<file path="config.mk">
export PLATFORM = ihp-sg13g2
export DESIGN_NAME = simon_phase_ctrl_flat
export DESIGN_NICKNAME = d
export VERILOG_FILES = /design/src/rtl/simon_phase_ctrl_if.sv /design/src/rtl/simon_phase_ctrl.sv /design/src/flat_wrapper.sv
export SDC_FILE = /design/constraint.sdc
export NUM_CORES = 1
export LEC_CHECK = 0
export BUFFER_PORTS_ARGS = -buffer_cell sg13g2_buf_2
export CAP_MARGIN = 20
export CORE_AREA = 18 18 81 84
export DETAILED_ROUTE_END_ITERATION = 8
export DIE_AREA = 0 0 99 102
export PLACE_DENSITY_LB_ADDON = 0.3
export SLEW_MARGIN = 0
export SYNTH_ARGS = -nofsm -noshare
export SYNTH_HDL_FRONTEND = slang
export SYNTH_SLANG_ARGS = --single-unit
</file>
<file path="constraint.sdc">
create_clock -name clk -period 1 [get_ports clk]
set_input_delay 0.1 -clock clk [delete_from_list [all_inputs] [get_ports clk]]
set_output_delay 0.1 -clock clk [all_outputs]
set_load 0.01 [all_outputs]
</file>
<file path="src/rtl/simon_phase_ctrl_if.sv">
// Go/done handshake bundle between the Simon phase sequencer and its phase blocks.
// The master side issues one-cycle go strobes. Each slave returns a done pulse, and the compare block also returns its result.
interface simon_phase_ctrl_if;
  logic gen_go;
  logic gen_done;
  logic disp_go;
  logic disp_done;
  logic wait_go;
  logic wait_done;
  logic chk_go;
  logic chk_done;
  logic chk_pass;

  modport master (
    output gen_go, disp_go, wait_go, chk_go,
    input  gen_done, disp_done, wait_done, chk_done, chk_pass
  );

  modport slave (
    input  gen_go, disp_go, wait_go, chk_go,
    output gen_done, disp_done, wait_done, chk_done, chk_pass
  );
endinterface

</file>
<file path="src/rtl/simon_phase_ctrl.sv">
// Simon game sequencer: IDLE -> GEN -> DISP -> WAIT -> CHK, looping DISP..CHK per round until WIN or LOSE.
// Optional WAIT-phase watchdog is enabled by defining PHASE_TIMEOUT_EN.
module simon_phase_ctrl #(
  parameter int          MAX_ROUNDS     = 16,
  parameter logic [23:0] TIMEOUT_CYCLES = 24'd12_000_000
) (
  input  logic                      clk,
  input  logic                      reset,
  input  logic                      start,
  simon_phase_ctrl_if.master        ph,
  output logic [3:0]                round,
  output logic [2:0]                phase,
  output logic                      win,
  output logic                      lose,
  output logic                      timeout
);

  if (MAX_ROUNDS < 1 || MAX_ROUNDS > 16) begin : g_bad_max_rounds
    $error("simon_phase_ctrl: MAX_ROUNDS must be in 1..16");
  end
  if (TIMEOUT_CYCLES == 24'd0) begin : g_bad_timeout
    $error("simon_phase_ctrl: TIMEOUT_CYCLES must be non-zero");
  end

  localparam logic [3:0] LAST_ROUND = 4'(MAX_ROUNDS - 1);

  typedef enum logic [2:0] {
    S_IDLE = 3'd0,
    S_GEN  = 3'd1,
    S_DISP = 3'd2,
    S_WAIT = 3'd3,
    S_CHK  = 3'd4,
    S_WIN  = 3'd5,
    S_LOSE = 3'd6
  } state_t;

  state_t     state, state_n;
  logic [3:0] round_n;
  logic       start_q;
  logic       start_edge_q;
  logic       tmo_hit;
  logic       gen_go_q, disp_go_q, wait_go_q, chk_go_q;

  // The start edge is registered so that the GEN entry lands two edges after start rises.
  always_ff @(posedge clk) begin
    if (reset) begin
      start_q      <= 1'b0;
      start_edge_q <= 1'b0;
    end else begin
      start_q      <= start;
      start_edge_q <= start & ~start_q;
    end
  end

`ifdef PHASE_TIMEOUT_EN
  logic [23:0] wait_cnt;

  // The counter is cleared on entry, so it reads 0 during the wait_go cycle.
  always_ff @(posedge clk) begin
    if (reset) begin
      wait_cnt <= 24'd0;
    end else if (state_n == S_WAIT && state != S_WAIT) begin
      wait_cnt <= 24'd0;
    end else if (state == S_WAIT) begin
      wait_cnt <= wait_cnt + 24'd1;
    end
  end

  assign tmo_hit = (wait_cnt == TIMEOUT_CYCLES - 24'd1);

  always_ff @(posedge clk) begin
    if (reset) begin
      timeout <= 1'b0;
    end else if (state == S_WAIT && state_n == S_LOSE) begin
      timeout <= 1'b1;
    end else if (state_n == S_GEN && (state == S_WIN || state == S_LOSE)) begin
      timeout <= 1'b0;
    end
  end
`else
  assign tmo_hit = 1'b0;
  assign timeout = 1'b0;
`endif

  always_ff @(posedge clk) begin
    if (reset) begin
      state <= S_IDLE;
      round <= 4'd0;
    end else begin
      state <= state_n;
      round <= round_n;
    end
  end

  // A done pulse is ignored while its go is still high, which is the first cycle of the phase.
  always_comb begin
    state_n = state;
    round_n = round;
    case (state)
      S_IDLE: begin
        if (start_edge_q) begin
          state_n = S_GEN;
          round_n = 4'd0;
        end
      end
      S_GEN: begin
        if (ph.gen_done && !gen_go_q) state_n = S_DISP;
      end
      S_DISP: begin
        if (ph.disp_done && !disp_go_q) state_n = S_WAIT;
      end
      S_WAIT: begin
        if (ph.wait_done && !wait_go_q) begin
          state_n = S_CHK;
        end else if (tmo_hit) begin
          state_n = S_LOSE;
        end
      end
      S_CHK: begin
        if (ph.chk_done && !chk_go_q) begin
          if (!ph.chk_pass) begin
            state_n = S_LOSE;
          end else if (round == LAST_ROUND) begin
            state_n = S_WIN;
          end else begin
            state_n = S_DISP;
            round_n = round + 4'd1;
          end
        end
      end
      S_WIN, S_LOSE: begin
        if (start_edge_q) begin
          state_n = S_GEN;
          round_n = 4'd0;
        end
      end
      default: begin
        state_n = S_IDLE;
        round_n = 4'd0;
      end
    endcase
  end

  // Go strobes and status flags are registered alongside the state, so they line up with phase.
  always_ff @(posedge clk) begin
    if (reset) begin
      gen_go_q  <= 1'b0;
      disp_go_q <= 1'b0;
      wait_go_q <= 1'b0;
      chk_go_q  <= 1'b0;
      win       <= 1'b0;
      lose      <= 1'b0;
    end else begin
      gen_go_q  <= (state_n == S_GEN)  && (state != S_GEN);
      disp_go_q <= (state_n == S_DISP) && (state != S_DISP);
      wait_go_q <= (state_n == S_WAIT) && (state != S_WAIT);
      chk_go_q  <= (state_n == S_CHK)  && (state != S_CHK);
      win       <= (state_n == S_WIN);
      lose      <= (state_n == S_LOSE);
    end
  end

  assign ph.gen_go  = gen_go_q;
  assign ph.disp_go = disp_go_q;
  assign ph.wait_go = wait_go_q;
  assign ph.chk_go  = chk_go_q;
  assign phase      = state;

endmodule
</file>
<file path="src/flat_wrapper.sv">
// flat-port wrapper written by rule: the top's interface ports become plain ports
module simon_phase_ctrl_flat 
#(
  parameter int          MAX_ROUNDS     = 16,
  parameter logic [23:0] TIMEOUT_CYCLES = 24'd12_000_000
)
  (clk, reset, start, round, phase, win, lose, timeout, ph_gen_go, ph_disp_go, ph_wait_go, ph_chk_go, ph_gen_done, ph_disp_done, ph_wait_done, ph_chk_done, ph_chk_pass);
  simon_phase_ctrl_if ph_i ();
  input  logic clk;
  input  logic reset;
  input  logic start;
  output logic [3:0] round;
  output logic [2:0] phase;
  output logic win;
  output logic lose;
  output logic timeout;
  output wire logic [$bits(ph_i.gen_go)-1:0] ph_gen_go;
  output wire logic [$bits(ph_i.disp_go)-1:0] ph_disp_go;
  output wire logic [$bits(ph_i.wait_go)-1:0] ph_wait_go;
  output wire logic [$bits(ph_i.chk_go)-1:0] ph_chk_go;
  input wire logic [$bits(ph_i.gen_done)-1:0] ph_gen_done;
  input wire logic [$bits(ph_i.disp_done)-1:0] ph_disp_done;
  input wire logic [$bits(ph_i.wait_done)-1:0] ph_wait_done;
  input wire logic [$bits(ph_i.chk_done)-1:0] ph_chk_done;
  input wire logic [$bits(ph_i.chk_pass)-1:0] ph_chk_pass;
  assign ph_gen_go = ph_i.gen_go;
  assign ph_disp_go = ph_i.disp_go;
  assign ph_wait_go = ph_i.wait_go;
  assign ph_chk_go = ph_i.chk_go;
  assign ph_i.gen_done = ph_gen_done;
  assign ph_i.disp_done = ph_disp_done;
  assign ph_i.wait_done = ph_wait_done;
  assign ph_i.chk_done = ph_chk_done;
  assign ph_i.chk_pass = ph_chk_pass;
  simon_phase_ctrl #(.MAX_ROUNDS(MAX_ROUNDS), .TIMEOUT_CYCLES(TIMEOUT_CYCLES)) u_core (.clk(clk), .reset(reset), .start(start), .ph(ph_i), .round(round), .phase(phase), .win(win), .lose(lose), .timeout(timeout));
endmodule
</file>
<file path="ihp-sg13g2_excerpts/config.mk">
# From ihp-sg13g2/config.mk (excerpt)
# The design's config.mk overrides what is set with ?=.
export DONT_USE_CELLS += \
sg13g2_lgcp_1 \
sg13g2_sighold \
sg13g2_slgcp_1 \
sg13g2_dfrbp_2
export IO_PLACER_V ?= Metal2
export IO_PLACER_H ?= Metal3
export CORE_MARGIN ?= 17.5
export PLACE_DENSITY ?= 0.65
export MIN_ROUTING_LAYER    ?= Metal2
export MAX_ROUTING_LAYER    ?= Metal5
</file>
<file path="ihp-sg13g2_excerpts/tech.lef">
# From ihp-sg13g2/lef/sg13g2_tech.lef (excerpt)
LAYER Metal2
  TYPE ROUTING ;
  DIRECTION VERTICAL ;
  PITCH 0.48 ;
  WIDTH 0.20 ;
END Metal2
LAYER Metal3
  TYPE ROUTING ;
  DIRECTION HORIZONTAL ;
  PITCH 0.42 ;
  WIDTH 0.20 ;
END Metal3
LAYER Metal4
  TYPE ROUTING ;
  DIRECTION VERTICAL ;
  PITCH 0.48 ;
  WIDTH 0.20 ;
END Metal4
LAYER Metal5
  TYPE ROUTING ;
  DIRECTION HORIZONTAL ;
  PITCH 0.42 ;
  WIDTH 0.20 ;
END Metal5
# From ihp-sg13g2/lef/sg13g2_stdcell.lef (excerpt)
SITE CoreSite
  CLASS CORE ;
  SIZE 0.48 BY 3.78 ;
END CoreSite
</file>
<file path="ihp-sg13g2_excerpts/setRC.tcl">
# From ihp-sg13g2/setRC.tcl (excerpt)
# Resistance in kohm and capacitance in pF, per um of wire. Final timing uses extracted values instead.
set_layer_rc -layer Metal2 -resistance 2.53519E-03 -capacitance 1.69121E-04
set_layer_rc -layer Metal3 -resistance 1.54329E-03 -capacitance 1.82832E-04
set_layer_rc -layer Metal4 -resistance 6.31424E-04 -capacitance 1.66454E-04
set_layer_rc -layer Metal5 -resistance 6.84051E-04 -capacitance 8.57431E-05
set_wire_rc -signal -resistance 2.07259E-03 -capacitance 1.73072E-04
set_wire_rc -clock -resistance 2.48603E-03 -capacitance 1.44812E-04
</file>
<file path="ihp-sg13g2_excerpts/cells.lib">
/* An excerpt, not the whole library; the values are those that the flow read. Cells: for some kinds
   of gate, the type with the most instances after synthesis (run 1). It also covers part of the
   worst setup path after layout (run 1). Delay tables are given for some arcs of that path. The
   other tables are samples, cut to their first index points. Other cells, attributes and tables are
   omitted. */
/* ihp-sg13g2/lib/sg13g2_stdcell_typ_1p20V_25C.lib */
library (sg13g2_stdcell_typ_1p20V_25C) {
  delay_model : table_lookup;
  capacitive_load_unit (1,pf);
  leakage_power_unit : "1pW";
  time_unit : "1ns";
  voltage_unit : "1V";
  nom_temperature : 25;
  nom_voltage : 1.2;
  operating_conditions (sg13g2_stdcell_typ_1p20V_25C) {
    process : 1;
    temperature : 25;
    voltage : 1.2;
  }
  lu_table_template (TIMING_DELAY_7x7ds1) {
    variable_1 : input_net_transition;
    variable_2 : total_output_net_capacitance;
  }
  power_lut_template (passive_POWER_7x1ds1) {
    variable_1 : input_transition_time;
  }
  cell (sg13g2_dfrbpq_1) {
    area : 48.9888;
    cell_leakage_power : 510.516;
    pin (Q) {
      direction : "output";
      function : "IQ";
      timing () {
        related_pin : "CLK";
        timing_sense : non_unate;
        timing_type : rising_edge;
        cell_fall (TIMING_DELAY_7x7ds1) {
          index_1 ("0.0186, 0.0966, 0.174, 0.3294, 0.6408, 1.263, 2.5074");
          index_2 ("0.001, 0.0234, 0.039, 0.0648, 0.108, 0.18, 0.3");
          values ( \
            "0.154285, 0.209118, 0.243731, 0.300859, 0.396453, 0.555453, 0.820278", \
            "0.191894, 0.246853, 0.281603, 0.338701, 0.434144, 0.593605, 0.857955", \
            "0.217177, 0.272107, 0.306819, 0.363899, 0.459339, 0.618299, 0.883161", \
            "0.253708, 0.308658, 0.343414, 0.400468, 0.495945, 0.654813, 0.919667", \
            "0.304544, 0.359502, 0.394272, 0.451322, 0.546755, 0.705678, 0.97054", \
            "0.373717, 0.428682, 0.463415, 0.520528, 0.615938, 0.774976, 1.03977", \
            "0.460282, 0.51517, 0.549932, 0.607023, 0.702482, 0.861511, 1.12629" \
          );
        }
      }
    }
    pin (CLK) {
      direction : "input";
      capacitance : 0.00276968;
      rise_capacitance : 0.00296935;
      fall_capacitance : 0.00253673;
      internal_power () {
        rise_power (passive_POWER_7x1ds1) {
          index_1 ("0.0186, 0.0966");
          values ( \
            "0.0110468, 0.0106605" \
          );
        }
      }
    }
    pin (D) {
      direction : "input";
      capacitance : 0.00141962;
      rise_capacitance : 0.00140953;
      fall_capacitance : 0.00142972;
    }
    pin (RESET_B) {
      direction : "input";
      capacitance : 0.00508666;
      rise_capacitance : 0.00509659;
      fall_capacitance : 0.00507838;
    }
    ff (IQ,IQN) {
      clear : "RESET_B'";
      clocked_on : "CLK";
      next_state : "D";
    }
  }
  cell (sg13g2_inv_1) {
    area : 5.4432;
    cell_leakage_power : 63.0032;
    pin (Y) {
      direction : "output";
      function : "!(A)";
    }
    pin (A) {
      direction : "input";
      capacitance : 0.00286745;
      rise_capacitance : 0.0029192;
      fall_capacitance : 0.00281571;
    }
  }
  cell (sg13g2_nand2b_1) {
    area : 9.072;
    cell_leakage_power : 128.618;
    pin (Y) {
      direction : "output";
      function : "!(!A_N*B)";
    }
    pin (A_N) {
      direction : "input";
      capacitance : 0.00224218;
      rise_capacitance : 0.0022721;
      fall_capacitance : 0.00221226;
    }
    pin (B) {
      direction : "input";
      capacitance : 0.00302537;
      rise_capacitance : 0.00314371;
      fall_capacitance : 0.00290704;
    }
  }
  cell (sg13g2_nor2_1) {
    area : 7.2576;
    cell_leakage_power : 82.9235;
    pin (Y) {
      direction : "output";
      function : "!(A+B)";
    }
    pin (A) {
      direction : "input";
      capacitance : 0.00304068;
      rise_capacitance : 0.00301218;
      fall_capacitance : 0.00306918;
    }
    pin (B) {
      direction : "input";
      capacitance : 0.00291906;
      rise_capacitance : 0.00299277;
      fall_capacitance : 0.00284534;
    }
  }
  cell (sg13g2_nor3_2) {
    area : 16.3296;
    pin (Y) {
      direction : "output";
      function : "!(A+B+C)";
      timing () {
        related_pin : "C";
        timing_sense : negative_unate;
        timing_type : combinational;
        cell_rise (TIMING_DELAY_7x7ds1) {
          index_1 ("0.0186, 0.0966, 0.174, 0.3294, 0.6408, 1.263, 2.5074");
          index_2 ("0.001, 0.0468, 0.078, 0.1296, 0.216, 0.36, 0.6");
          values ( \
            "0.0462979, 0.253526, 0.390759, 0.617562, 0.997037, 1.62928, 2.68308", \
            "0.0695274, 0.282839, 0.420789, 0.648393, 1.02916, 1.66096, 2.71514", \
            "0.0837911, 0.313448, 0.451341, 0.678827, 1.05892, 1.69223, 2.74592", \
            "0.103388, 0.372808, 0.514885, 0.74282, 1.1224, 1.75539, 2.80949", \
            "0.131708, 0.469908, 0.631673, 0.872589, 1.25616, 1.88833, 2.94145", \
            "0.171893, 0.606864, 0.806901, 1.08925, 1.50625, 2.1514, 3.20189", \
            "0.229713, 0.794729, 1.05377, 1.40776, 1.91268, 2.63493, 3.73142" \
          );
        }
      }
    }
    pin (A) {
      direction : "input";
      capacitance : 0.00575969;
      rise_capacitance : 0.00569391;
      fall_capacitance : 0.00582547;
    }
    pin (B) {
      direction : "input";
      capacitance : 0.0057518;
      rise_capacitance : 0.00575015;
      fall_capacitance : 0.00575344;
    }
    pin (C) {
      direction : "input";
      capacitance : 0.00557185;
      rise_capacitance : 0.00574315;
      fall_capacitance : 0.00540054;
    }
  }
  cell (sg13g2_o21ai_1) {
    area : 9.072;
    cell_leakage_power : 126.64;
    pin (Y) {
      direction : "output";
      function : "!((A1+A2)*B1)";
    }
    pin (A1) {
      direction : "input";
      capacitance : 0.00337155;
      rise_capacitance : 0.00346418;
      fall_capacitance : 0.00327892;
    }
    pin (A2) {
      direction : "input";
      capacitance : 0.0033406;
      rise_capacitance : 0.00352754;
      fall_capacitance : 0.00315366;
    }
    pin (B1) {
      direction : "input";
      capacitance : 0.00320963;
      rise_capacitance : 0.00329962;
      fall_capacitance : 0.00311964;
    }
  }
}
</file>
-- Cells and area after synthesis (run 1), for the excerpt's cell types
- cells by type (cell type ; number ; area (sq um)):
    dfrbpq_1 ; 15 ; 734.8
    nor2_1 ; 9 ; 65.3
    nand2b_1 ; 8 ; 72.6
    inv_1 ; 6 ; 32.7
    o21ai_1 ; 4 ; 36.3
    nor3_2 ; 1 ; 16.3
    other types (26) ; 55 ; 624.0
    all cells ; 98 ; 1582.0

-- Cell delays on the worst setup path of the routed design (run 1)
Extracted parasitics: loads include the wires, and delays are computed at the effective capacitance, not at the whole load.
- path type: flip-flop to flip-flop
- launch clock arrival: 0.1903 ns
- arcs (cell type ; arc ; transitions ; wire delay to the input (ns) ; input slew (ns) ; load capacitance (pF) ; cell delay (ns) ; arrival at the output (ns)):
    dfrbpq_1 ; CLK -> Q ; rise -> fall ; 0.0000 ; 0.0568 ; 0.0055 ; 0.1838 ; 0.3741
    nand3b_1 ; A_N -> Y ; fall -> fall ; 0.0000 ; 0.0265 ; 0.0075 ; 0.1196 ; 0.4937
    buf_2 ; A -> X ; fall -> fall ; 0.0001 ; 0.0869 ; 0.0109 ; 0.1063 ; 0.6001
    nor3_2 ; C -> Y ; fall -> rise ; 0.0002 ; 0.0311 ; 0.0142 ; 0.1099 ; 0.7101
    a22oi_1 ; A2 -> Y ; rise -> fall ; 0.0001 ; 0.1212 ; 0.0085 ; 0.1204 ; 0.8307
    and4_2 ; A -> X ; fall -> fall ; 0.0001 ; 0.0811 ; 0.0152 ; 0.1281 ; 0.9588
    nor4_2 ; C -> Y ; fall -> rise ; 0.0002 ; 0.0408 ; 0.0028 ; 0.1089 ; 1.0679
- arrival time: 1.0679 ns
- data required time: 1.0467 ns
- setup slack: -0.0212 ns

==> flow_metrics.env, run 1 <==
export IMPL_violations="negative setup slack"
export IMPL_drive_gt1_share_pct=26.04
export IMPL_muxShareOfSynthArea_pct=2.408
export IMPL_root_buffer="buf_2"
export IMPL_synth_yosys_seq_area_share_pct=46.45
export IMPL_power_mw=1.285
export IMPL_fin_area_um2=2159
export IMPL_cts_tree="built"
export IMPL_hp_start="reset"
export IMPL_dr_wl_metal4_um=63
export IMPL_synth_comb_area_leader="simple AND/OR/NAND/NOR gates"
export IMPL_multi_input_area_um2=725.8
export IMPL_metal2Wirelength_um=1816
export IMPL_path_max_fanout=3
export IMPL_die_area_um2=10100
export IMPL_startpoint_type="flop"
export IMPL_chipWidth_um=99
export IMPL_numCtsBuffers=5
export IMPL_nets=176
export IMPL_htreeDepth=2
export IMPL_synth_avg_cell_area_um2=16.14
export IMPL_grt_pass1_wl_um=5119
export IMPL_worst_pin_slew_ns=0.1987
export IMPL_ys_ff_latch=15
export IMPL_yosys_area_share_simple_pct=34.98
export IMPL_grt_remaining_overflow=0
export IMPL_powerDensity_nw_per_um2=594.9
export IMPL_synthCells=98
export IMPL_rsz0062_at_grt="true"
export IMPL_worst_slack_ns=-0.02124
export IMPL_drtIter0Drc=79
export IMPL_grt_pass1_vias=888
export IMPL_worstPathRequired_ns=1.05
export IMPL_nWellTaps=0
export IMPL_synth_top_area_share_pct=46.45
export IMPL_synth_xor_area_share_pct=0
export IMPL_fmax_mhz=979.2
export IMPL_synthToLayoutAreaGrowth_pct=36.47
export IMPL_synth_area_um2=1582
export IMPL_finalMaxSlewViolations=0
export IMPL_core_area_um2=4010
export IMPL_whs_endpoint="u_core.phase[1]"
export IMPL_skew_ns=0.01032
export IMPL_clk_path_buf_depth=2
export IMPL_ys_warnings_count=1
export IMPL_synth_compound_area_share_pct=8.136
export IMPL_io_buffers=20
export IMPL_crit_chain="nand3b_1 -> buf_2 -> nor3_2 -> a22oi_1 -> and4_2 -> nor4_2"
export IMPL_synth_largest_area_cell="dfrbpq_1"
export IMPL_postCtsHoldBufs=0
export IMPL_arrival_ns=1.07
export IMPL_hold_class="in -> reg"
export IMPL_setup_viol=2
export IMPL_routed_via_density=5.089
export IMPL_wl_per_cell_um=18.27
export IMPL_fill_cells=237
export IMPL_grt_usage_pct=4.704
export IMPL_leakage_nw=125.2
export IMPL_r2r_end="u_core.ph.gen_go"
export IMPL_fin_crit_ns=1.021
export IMPL_holdWs_ns=0.03700
export IMPL_finalSetupTns_ns=-0.02634
export IMPL_seqCellArea_um2=740.3
export IMPL_dr_pass1_iters=4
export IMPL_drc_errors=0
export IMPL_grt_start_max_net_pins=9
export IMPL_antenna_found_initial=0
export IMPL_initial_core_util_pct=39.46
export IMPL_cp_slowest_stage_delay_ns=0.18
export IMPL_path_class="reg -> reg"
export IMPL_antenna_cells=0
export IMPL_synthTopCellsByArea="dfrbpq_1, nand2b_1, nor2b_1"
export IMPL_ant_nets=0
export IMPL_num_io_pins=22
export IMPL_wl_um=3087
export IMPL_r2r_cells=6
export IMPL_die_h_um=102
export IMPL_gp_congestion=0.4893
export IMPL_cap_violations=0
export IMPL_cpMaxStageDelayCell="dfrbpq_1"
export IMPL_clk_pin_slew_ns=0.06
export IMPL_clock_latency_ns=0.19
export IMPL_holdPathStages=2
export IMPL_hold_viol=0
export IMPL_synth_cell_type_count=32
export IMPL_fin_crit_sh_pct=102.1
export IMPL_worstReg2RegStart="u_core.ph.chk_go"
export IMPL_wl_metal3_um=1207
export IMPL_slew_headroom_pct=92.08
export IMPL_cts_sink_count=15
export IMPL_drv_fanout=0
export IMPL_vias=860
export IMPL_rows=17
export IMPL_status="finished, violations left"
export IMPL_rrSetupSlack_ns=-0.02
export IMPL_place_area_um2=2029
export IMPL_dp_hpwl_um=2455
export IMPL_cp_end_kind="flop"
export IMPL_vdd_drop_max_uv=5064
critical path: cells and delay by family (launching register included):
family | cells | cell delay [ns]
DFF | 1 | 0.18
and+or+nand+nor | 4 | 0.47
buffers and inverters | 1 | 0.11
AOI/OAI and AO/OA | 1 | 0.12
through the flow:
stage,util [%],setup slack [ns],cells
5_1_grt,53.85,-0.1139,169
4_1_cts,53.21,-0.02936,167
6_report,53.85,-0.02124,169
3_5_place_dp,50.59,-0.03715,154
3_3_place_gp,50.59,-0.007591,154
2_1_floorplan,-,0.005444,112
power breakdown:
part / internal (mW) / switching (mW)
sequential: 0.835 / 0.00996
combinational: 0.0842 / 0.0831
clock: 0.124 / 0.148
worst max-delay path by stage:
stage	start	endpoint	slack [ns]	depth (start not counted)
after floorplan	u_core.phase[1]	u_core.ph.disp_go	0.005	6
after global placement	u_core.round[3]	u_core.ph.gen_go	-0.008	5
after detailed placement	u_core.phase[0]	u_core.round[1]	-0.04	6
after CTS	u_core.ph.chk_go	u_core.ph.gen_go	-0.03	6
after global routing	u_core.phase[0]	u_core.round[1]	-0.11	6
final	u_core.ph.chk_go	u_core.ph.gen_go	-0.02	6
sequential cells by signal (all words and copies together) (netlist names):
signal / count
u_core.lose: 1
u_core.ph.wait_go: 1
u_core.start_edge_q: 1
u_core.ph.disp_go: 1
u_core.phase: 3
u_core.ph.chk_go: 1
u_core.win: 1
u_core.start_q: 1
u_core.ph.gen_go: 1
u_core.round: 4
final cells by class:
cell class | count | share of cell area (%)
clock buffer | 7 | 2.773
clock inverter | 1 | 0.2521
inverter | 7 | 2.353
multi-input combinational | 70 | 33.61
sequential | 15 | 34.29
tie | 16 | 5.378
timing repair buffer | 53 | 21.34
synthesized netlist by cell type:
master / n
dfrbpq_1: 15
nor2_1: 9
nand2b_1: 8
nor2b_1: 8
nand2_1: 7
inv_1: 6
nor3_1: 4
o21ai_1: 4
a22oi_1: 3
nand3b_1: 3
or2_1: 3
a21oi_1: 2
a221oi_1: 2
buf_1: 2
buf_8: 2
nand3_1: 2
nand4_1: 2
nor4_2: 2
a21o_1: 1
and2_1: 1
and3_1: 1
and3_2: 1
and4_1: 1
and4_2: 1
inv_8: 1
mux2_1: 1
mux2_2: 1
nor2_2: 1
nor3_2: 1
or4_1: 1
tiehi: 1
tielo: 1
cells in the final DEF, fill, tap and decap left out, types with 2 or more instances in the layout:
master / Yosys / final
nor4_2: 2 / 2
dfrbpq_2: 0 / 3
nor2_1: 9 / 8
o21ai_1: 4 / 4
buf_2: 0 / 29
or2_1: 3 / 3
nor2b_1: 8 / 8
nor2_2: 1 / 2
buf_1: 2 / 29
nor3_1: 4 / 4
a22oi_1: 3 / 3
nand2b_1: 8 / 8
and4_2: 1 / 2
nand3_1: 2 / 2
nand2_1: 7 / 7
dfrbpq_1: 15 / 12
inv_1: 6 / 7
a221oi_1: 2 / 2
tiehi: 1 / 15
nand4_1: 2 / 2
buf_8: 2 / 2
a21oi_1: 2 / 2
nand3b_1: 3 / 3
logic make-up after synthesis:
group / after synthesis
flip-flops: 15
AND/OR/NAND/NOR: 56
buffers and inverters: 11
other: 2
multiplexers: 2
AO/OA/AOI/OAI: 12
routing by layer:
metal | share of wire, % | global-route usage (%)
Metal2 | 59 | 13.07
Metal3 | 39 | 6.392
Metal4 | 2.0 | 0.04701
Metal5 | 0 | 0
repair_timing:
action / CTS / global route
resized for setup: 2 / 5
pin swaps: 9 / 18
setup endpoints to repair: 6 / 11
setup buffers: 5 / 2
No activity file was read; power rests on OpenSTA's default activity.
==> run 2, diff against run 1 <==
--- a/config.mk
+++ b/config.mk
@@ -6,8 +6,8 @@
 export NUM_CORES = 1
 export LEC_CHECK = 0
 export BUFFER_PORTS_ARGS = -buffer_cell sg13g2_buf_2
-export CAP_MARGIN = 20
 export CORE_AREA = 18 18 81 84
+export CTS_BUF_LIST = sg13g2_buf_4 sg13g2_buf_8 sg13g2_buf_16
 export DETAILED_ROUTE_END_ITERATION = 8
 export DIE_AREA = 0 0 99 102
 export PLACE_DENSITY_LB_ADDON = 0.3
==> flow_metrics.env, run 2 (same netlist as run 1, synthesis figures left out) <==
export IMPL_worst_pin_slew_ns=0.1996
export IMPL_antenna_cells=0
export IMPL_place_worst_setup_slack_ns=-0.03715
export IMPL_cp_end_kind="flop"
export IMPL_rows=17
export IMPL_startpoint_type="flop"
export IMPL_die_h_um=102
export IMPL_worstReg2RegStart="u_core.phase[1]"
export IMPL_vdd_drop_max_uv=6861
export IMPL_postCtsHoldBufs=0
export IMPL_root_buffer="buf_4"
export IMPL_dr_pass1_iters=4
export IMPL_nets=177
export IMPL_clk_pin_slew_ns=0.04
export IMPL_rrSetupSlack_ns=-0.04
export IMPL_hold_viol=0
export IMPL_synthToLayoutAreaGrowth_pct=38.42
export IMPL_clk_path_buf_depth=2
export IMPL_drtIter0Drc=101
export IMPL_final_instance_count_excl_fill=170
export IMPL_powerDensity_nw_per_um2=624.2
export IMPL_layout_common_cells="buf_1, buf_2, tiehi"
export IMPL_worstSetupStartpoint="u_core.phase[1]"
export IMPL_grt_remaining_overflow=0
export IMPL_antenna_found_initial=0
export IMPL_worst_slack_ns=-0.04440
export IMPL_status="finished, violations left"
export IMPL_worstSetupEndpoint="u_core.lose"
export IMPL_dp_hpwl_um=2455
export IMPL_drc_errors=0
export IMPL_routed_via_density=5.141
export IMPL_fill_cells=238
export IMPL_path_class="reg -> reg"
export IMPL_worstPathRequired_ns=1.05
export IMPL_critPathBufInv=2
export IMPL_cp_depth=6
export IMPL_slew_headroom_pct=92.04
export IMPL_grt_pass1_vias=889
export IMPL_finalMaxSlewViolations=0
export IMPL_core_area_um2=4010
export IMPL_holdWs_ns=0.04886
export IMPL_rsz0062_at_grt="true"
export IMPL_arrival_ns=1.09
export IMPL_clock_latency_ns=0.18
export IMPL_r2r_end="u_core.lose"
export IMPL_htreeDepth=2
export IMPL_crit_chain="buf_8 -> mux2_2 -> a22oi_1 -> nand4_1 -> buf_1 -> nor3_2"
export IMPL_holdPathStages=2
export IMPL_cts_tree="built"
export IMPL_cap_violations=0
export IMPL_num_io_pins=22
export IMPL_cpMaxStageDelayCell="dfrbpq_2"
export IMPL_grt_start_max_net_pins=9
export IMPL_setup_viol=5
export IMPL_skew_ns=0.004877
export IMPL_chipWidth_um=99
export IMPL_die_area_um2=10100
export IMPL_violations="negative setup slack"
export IMPL_cp_slowest_stage_delay_ns=0.21
export IMPL_initial_core_util_pct=39.46
export IMPL_gp_congestion=0.4893
export IMPL_layout_commonest_cell="buf_1"
export IMPL_fin_crit_sh_pct=104.4
export IMPL_leakage_nw=123.1
export IMPL_drv_fanout=0
export IMPL_numCtsBuffers=5
export IMPL_ant_nets=0
export IMPL_nWellTaps=0
export IMPL_largest_reg_flops=4
export IMPL_io_buffers=20
export IMPL_vias=874
export IMPL_finalSetupTns_ns=-0.1588
export IMPL_hold_class="in -> reg"
export IMPL_top_register="u_core.round"
export IMPL_r2r_cells=6
export IMPL_fmax_mhz=957.5
export IMPL_path_max_fanout=6
export IMPL_multi_input_area_um2=727.6
export IMPL_dp_cells=154
export IMPL_cts_sink_count=15
export IMPL_wl_per_cell_um=18.84
export IMPL_grt_pass1_wl_um=5191
export IMPL_crit_family="simple AND/OR/NAND/NOR gates"
export IMPL_seqCellArea_um2=740.3
export IMPL_grt_usage_pct=4.735
export IMPL_drive_gt1_share_pct=24.71
export IMPL_fin_crit_ns=1.044
export IMPL_wl_um=3203
[run 2: what timing repair did]
action,CTS,global route
setup buffers,2,6
gates resized for setup,2,3
endpoints found under the setup margin,6,10
hold endpoints to repair,0,0
pin swaps,9,18
[run 2: power by group]
part	internal, mW	total [mW]	switching, mW
clock network	0.192	0.345	0.153
registers	0.838	0.848	0.0102
logic	0.0865	0.173	0.0866
total	1.12	1.37	0.250
[run 2: final cells by class]
cell class	instances	share of cell area, %
Clock buffer	5	3.314
Clock inverter	3	0.7457
Inverter	7	2.320
Multi-Input combinational cell	70	33.22
Sequential cell	15	33.80
Tie cell	16	5.302
Timing Repair Buffer	54	21.29
[run 2: worst min path at each step]
stage	end	slack [ns]	startpoint
finish	u_core.phase[1]	0.05	reset
global route	u_core.phase[1]	0.05	reset
CTS	u_core.phase[1]	0.04	reset
detailed placement	u_core.start_edge_q	0.22	u_core.start_q
global placement	u_core.start_edge_q	0.22	u_core.start_q
floorplan	u_core.start_q	0.20	start
[run 2: per-stage QoR]
step | instance area (um^2) | utilization, % | power (mW)
after detailed placement | 2029 | 50.59 | 1.017
after CTS | 2136 | 53.26 | 1.369
after floorplan | 1686 | - | 0.9656
after global routing | 2190 | 54.62 | 1.432
after global placement | 2029 | 50.59 | 1.015
final | 2190 | 54.62 | 1.367
[run 2: per-layer routing]
metal	wire length, um	track usage [%]	vias up
Metal1	-	-	474
Metal2	1874	13.12	372
Metal3	1204	6.466	28
Metal4	124	0.04701	0
Metal5	0	0	-
==> run 3, diff against run 2 <==
--- a/config.mk
+++ b/config.mk
@@ -15,3 +15,4 @@
 export SYNTH_ARGS = -nofsm -noshare
 export SYNTH_HDL_FRONTEND = slang
 export SYNTH_SLANG_ARGS = --single-unit
+export TNS_END_PERCENT = 50
==> flow_metrics.env, run 3 (same netlist as run 1, synthesis figures left out) <==
export IMPL_status="finished, violations left"
export IMPL_violations="negative setup slack"
export IMPL_gp_congestion=0.4893
export IMPL_worstPathRequired_ns=1.05
export IMPL_crit_chain="buf_8 -> inv_1 -> and3_1 -> nand3b_1 -> and4_2 -> nor4_2"
export IMPL_powerDensity_nw_per_um2=632.0
export IMPL_grt_usage_pct=4.735
export IMPL_arrival_ns=1.06
export IMPL_dr_pass1_iters=4
export IMPL_drtIter0Drc=80
export IMPL_final_util_pct=53.71
export IMPL_finalMaxSlewViolations=0
export IMPL_path_max_fanout=8
export IMPL_hold_viol=0
export IMPL_routed_via_density=5.127
export IMPL_metal2Wirelength_um=1761
export IMPL_antenna_found_initial=0
export IMPL_vias=851
export IMPL_fin_crit_ns=1.015
export IMPL_drc_errors=0
export IMPL_cap_violations=0
export IMPL_drive_gt1_share_pct=24.70
export IMPL_root_buffer="buf_4"
export IMPL_worstReg2RegStart="u_core.phase[0]"
export IMPL_wl_per_cell_um=18.42
export IMPL_layout_common_cells="buf_1, buf_2, tiehi"
export IMPL_clk_path_buf_depth=2
export IMPL_rsz0062_at_grt="true"
export IMPL_wl_um=3058
export IMPL_worst_slack_ns=-0.01544
export IMPL_wl_metal3_um=1187
export IMPL_cpMaxStageDelayCell="dfrbpq_2"
export IMPL_fmax_mhz=984.8
export IMPL_cts_sink_count=15
export IMPL_place_worst_setup_slack_ns=-0.03715
export IMPL_slew_headroom_pct=92.02
export IMPL_r2r_cells=6
export IMPL_clk_pin_slew_ns=0.04
export IMPL_leakage_nw=125.3
export IMPL_htreeDepth=2
export IMPL_startpoint_type="flop"
export IMPL_setup_viol=1
export IMPL_grt_remaining_overflow=0
export IMPL_antenna_cells=0
export IMPL_nets=173
export IMPL_skew_ns=0.006507
export IMPL_fin_crit_sh_pct=101.5
export IMPL_dp_cells=154
export IMPL_grt_start_max_net_pins=9
export IMPL_die_h_um=102
export IMPL_worstSetupEndpoint="u_core.ph.gen_go"
export IMPL_crit_family="simple AND/OR/NAND/NOR gates"
export IMPL_ant_nets=0
export IMPL_path_class="reg -> reg"
export IMPL_cts_tree="built"
export IMPL_critPathBufInv=2
export IMPL_layout_commonest_cell="buf_1"
export IMPL_hold_class="in -> reg"
export IMPL_drv_fanout=0
export IMPL_vdd_drop_max_uv=6861
export IMPL_io_buffers=20
export IMPL_core_area_um2=4010
export IMPL_final_instance_count_excl_fill=166
export IMPL_largest_reg_flops=4
export IMPL_place_area_um2=2029
export IMPL_initial_core_util_pct=39.46
export IMPL_clock_latency_ns=0.19
export IMPL_chipWidth_um=99
export IMPL_rows=17
export IMPL_fin_area_um2=2154
export IMPL_dp_hpwl_um=2455
export IMPL_nWellTaps=0
export IMPL_r2r_end="u_core.ph.gen_go"
export IMPL_grt_pass1_wl_um=5191
export IMPL_dr_wl_metal4_um=109
export IMPL_synthToLayoutAreaGrowth_pct=36.12
export IMPL_worst_pin_slew_ns=0.2001
export IMPL_cp_depth=6
export IMPL_numCtsBuffers=5
export IMPL_rrSetupSlack_ns=-0.02
export IMPL_die_area_um2=10100
export IMPL_top_register="u_core.round"
export IMPL_cp_slowest_stage_delay_ns=0.20
export IMPL_worstSetupStartpoint="u_core.phase[0]"
export IMPL_cp_end_kind="flop"
export IMPL_grt_pass1_vias=889
export IMPL_num_io_pins=22
## run 3: cell types whose count changed in the layout (fill, tap and decap cells not counted)
cell	previous run	this run
buf_1	29	25
nor3_2	2	1
nor3_1	3	4
## run 3: per-layer routing
metal | vias up | part of all wire (%) | track usage, %
Metal5 | - | 0 | 0
Metal4 | 0 | 3.6 | 0.04701
Metal3 | 24 | 39 | 6.466
Metal1 | 466 | - | -
Metal2 | 361 | 58 | 13.12
## run 3: area by class of cell
class	instances	area [um^2]
clock buffer	5	72.58
fill	238	1856
clock inverter	3	16.33
multi-input combinational	70	720.3
tie	16	116.1
timing repair buffer	50	437.3
inverter	7	50.80
sequential	15	740.3
## run 3: worst min-delay path by stage
stage / start / to / cells after the start
after floorplan: start / u_core.start_q / 1
after global placement: u_core.start_q / u_core.start_edge_q / 1
after detailed placement: u_core.start_q / u_core.start_edge_q / 1
after CTS: reset / u_core.phase[1] / 2
after global routing: reset / u_core.phase[1] / 2
final: reset / u_core.phase[1] / 2
## run 3: repair_timing
item,4_1_cts,5_1_grt
setup endpoints to repair,6,10
hold endpoints to repair,0,0
setup buffers,2,2
hold buffers,0,0
resized for setup,2,2
pin swaps,9,16
## run 3: stage by stage
step	setup TNS (ns)	power, mW	hold slack [ns]
finish	-0.01544	1.361	0.04616
floorplan	0	0.9656	0.1976
detailed placement	-0.1247	1.017	0.2250
global route	-0.7406	1.423	0.04821
CTS	-0.05103	1.369	0.03959
global placement	-0.01280	1.015	0.2195
## run 3: power breakdown
group / total [mW] / switching, mW / internal [mW]
registers: 0.848 / 0.0101 / 0.838
logic: 0.164 / 0.0820 / 0.0824
clock network: 0.348 / 0.156 / 0.192
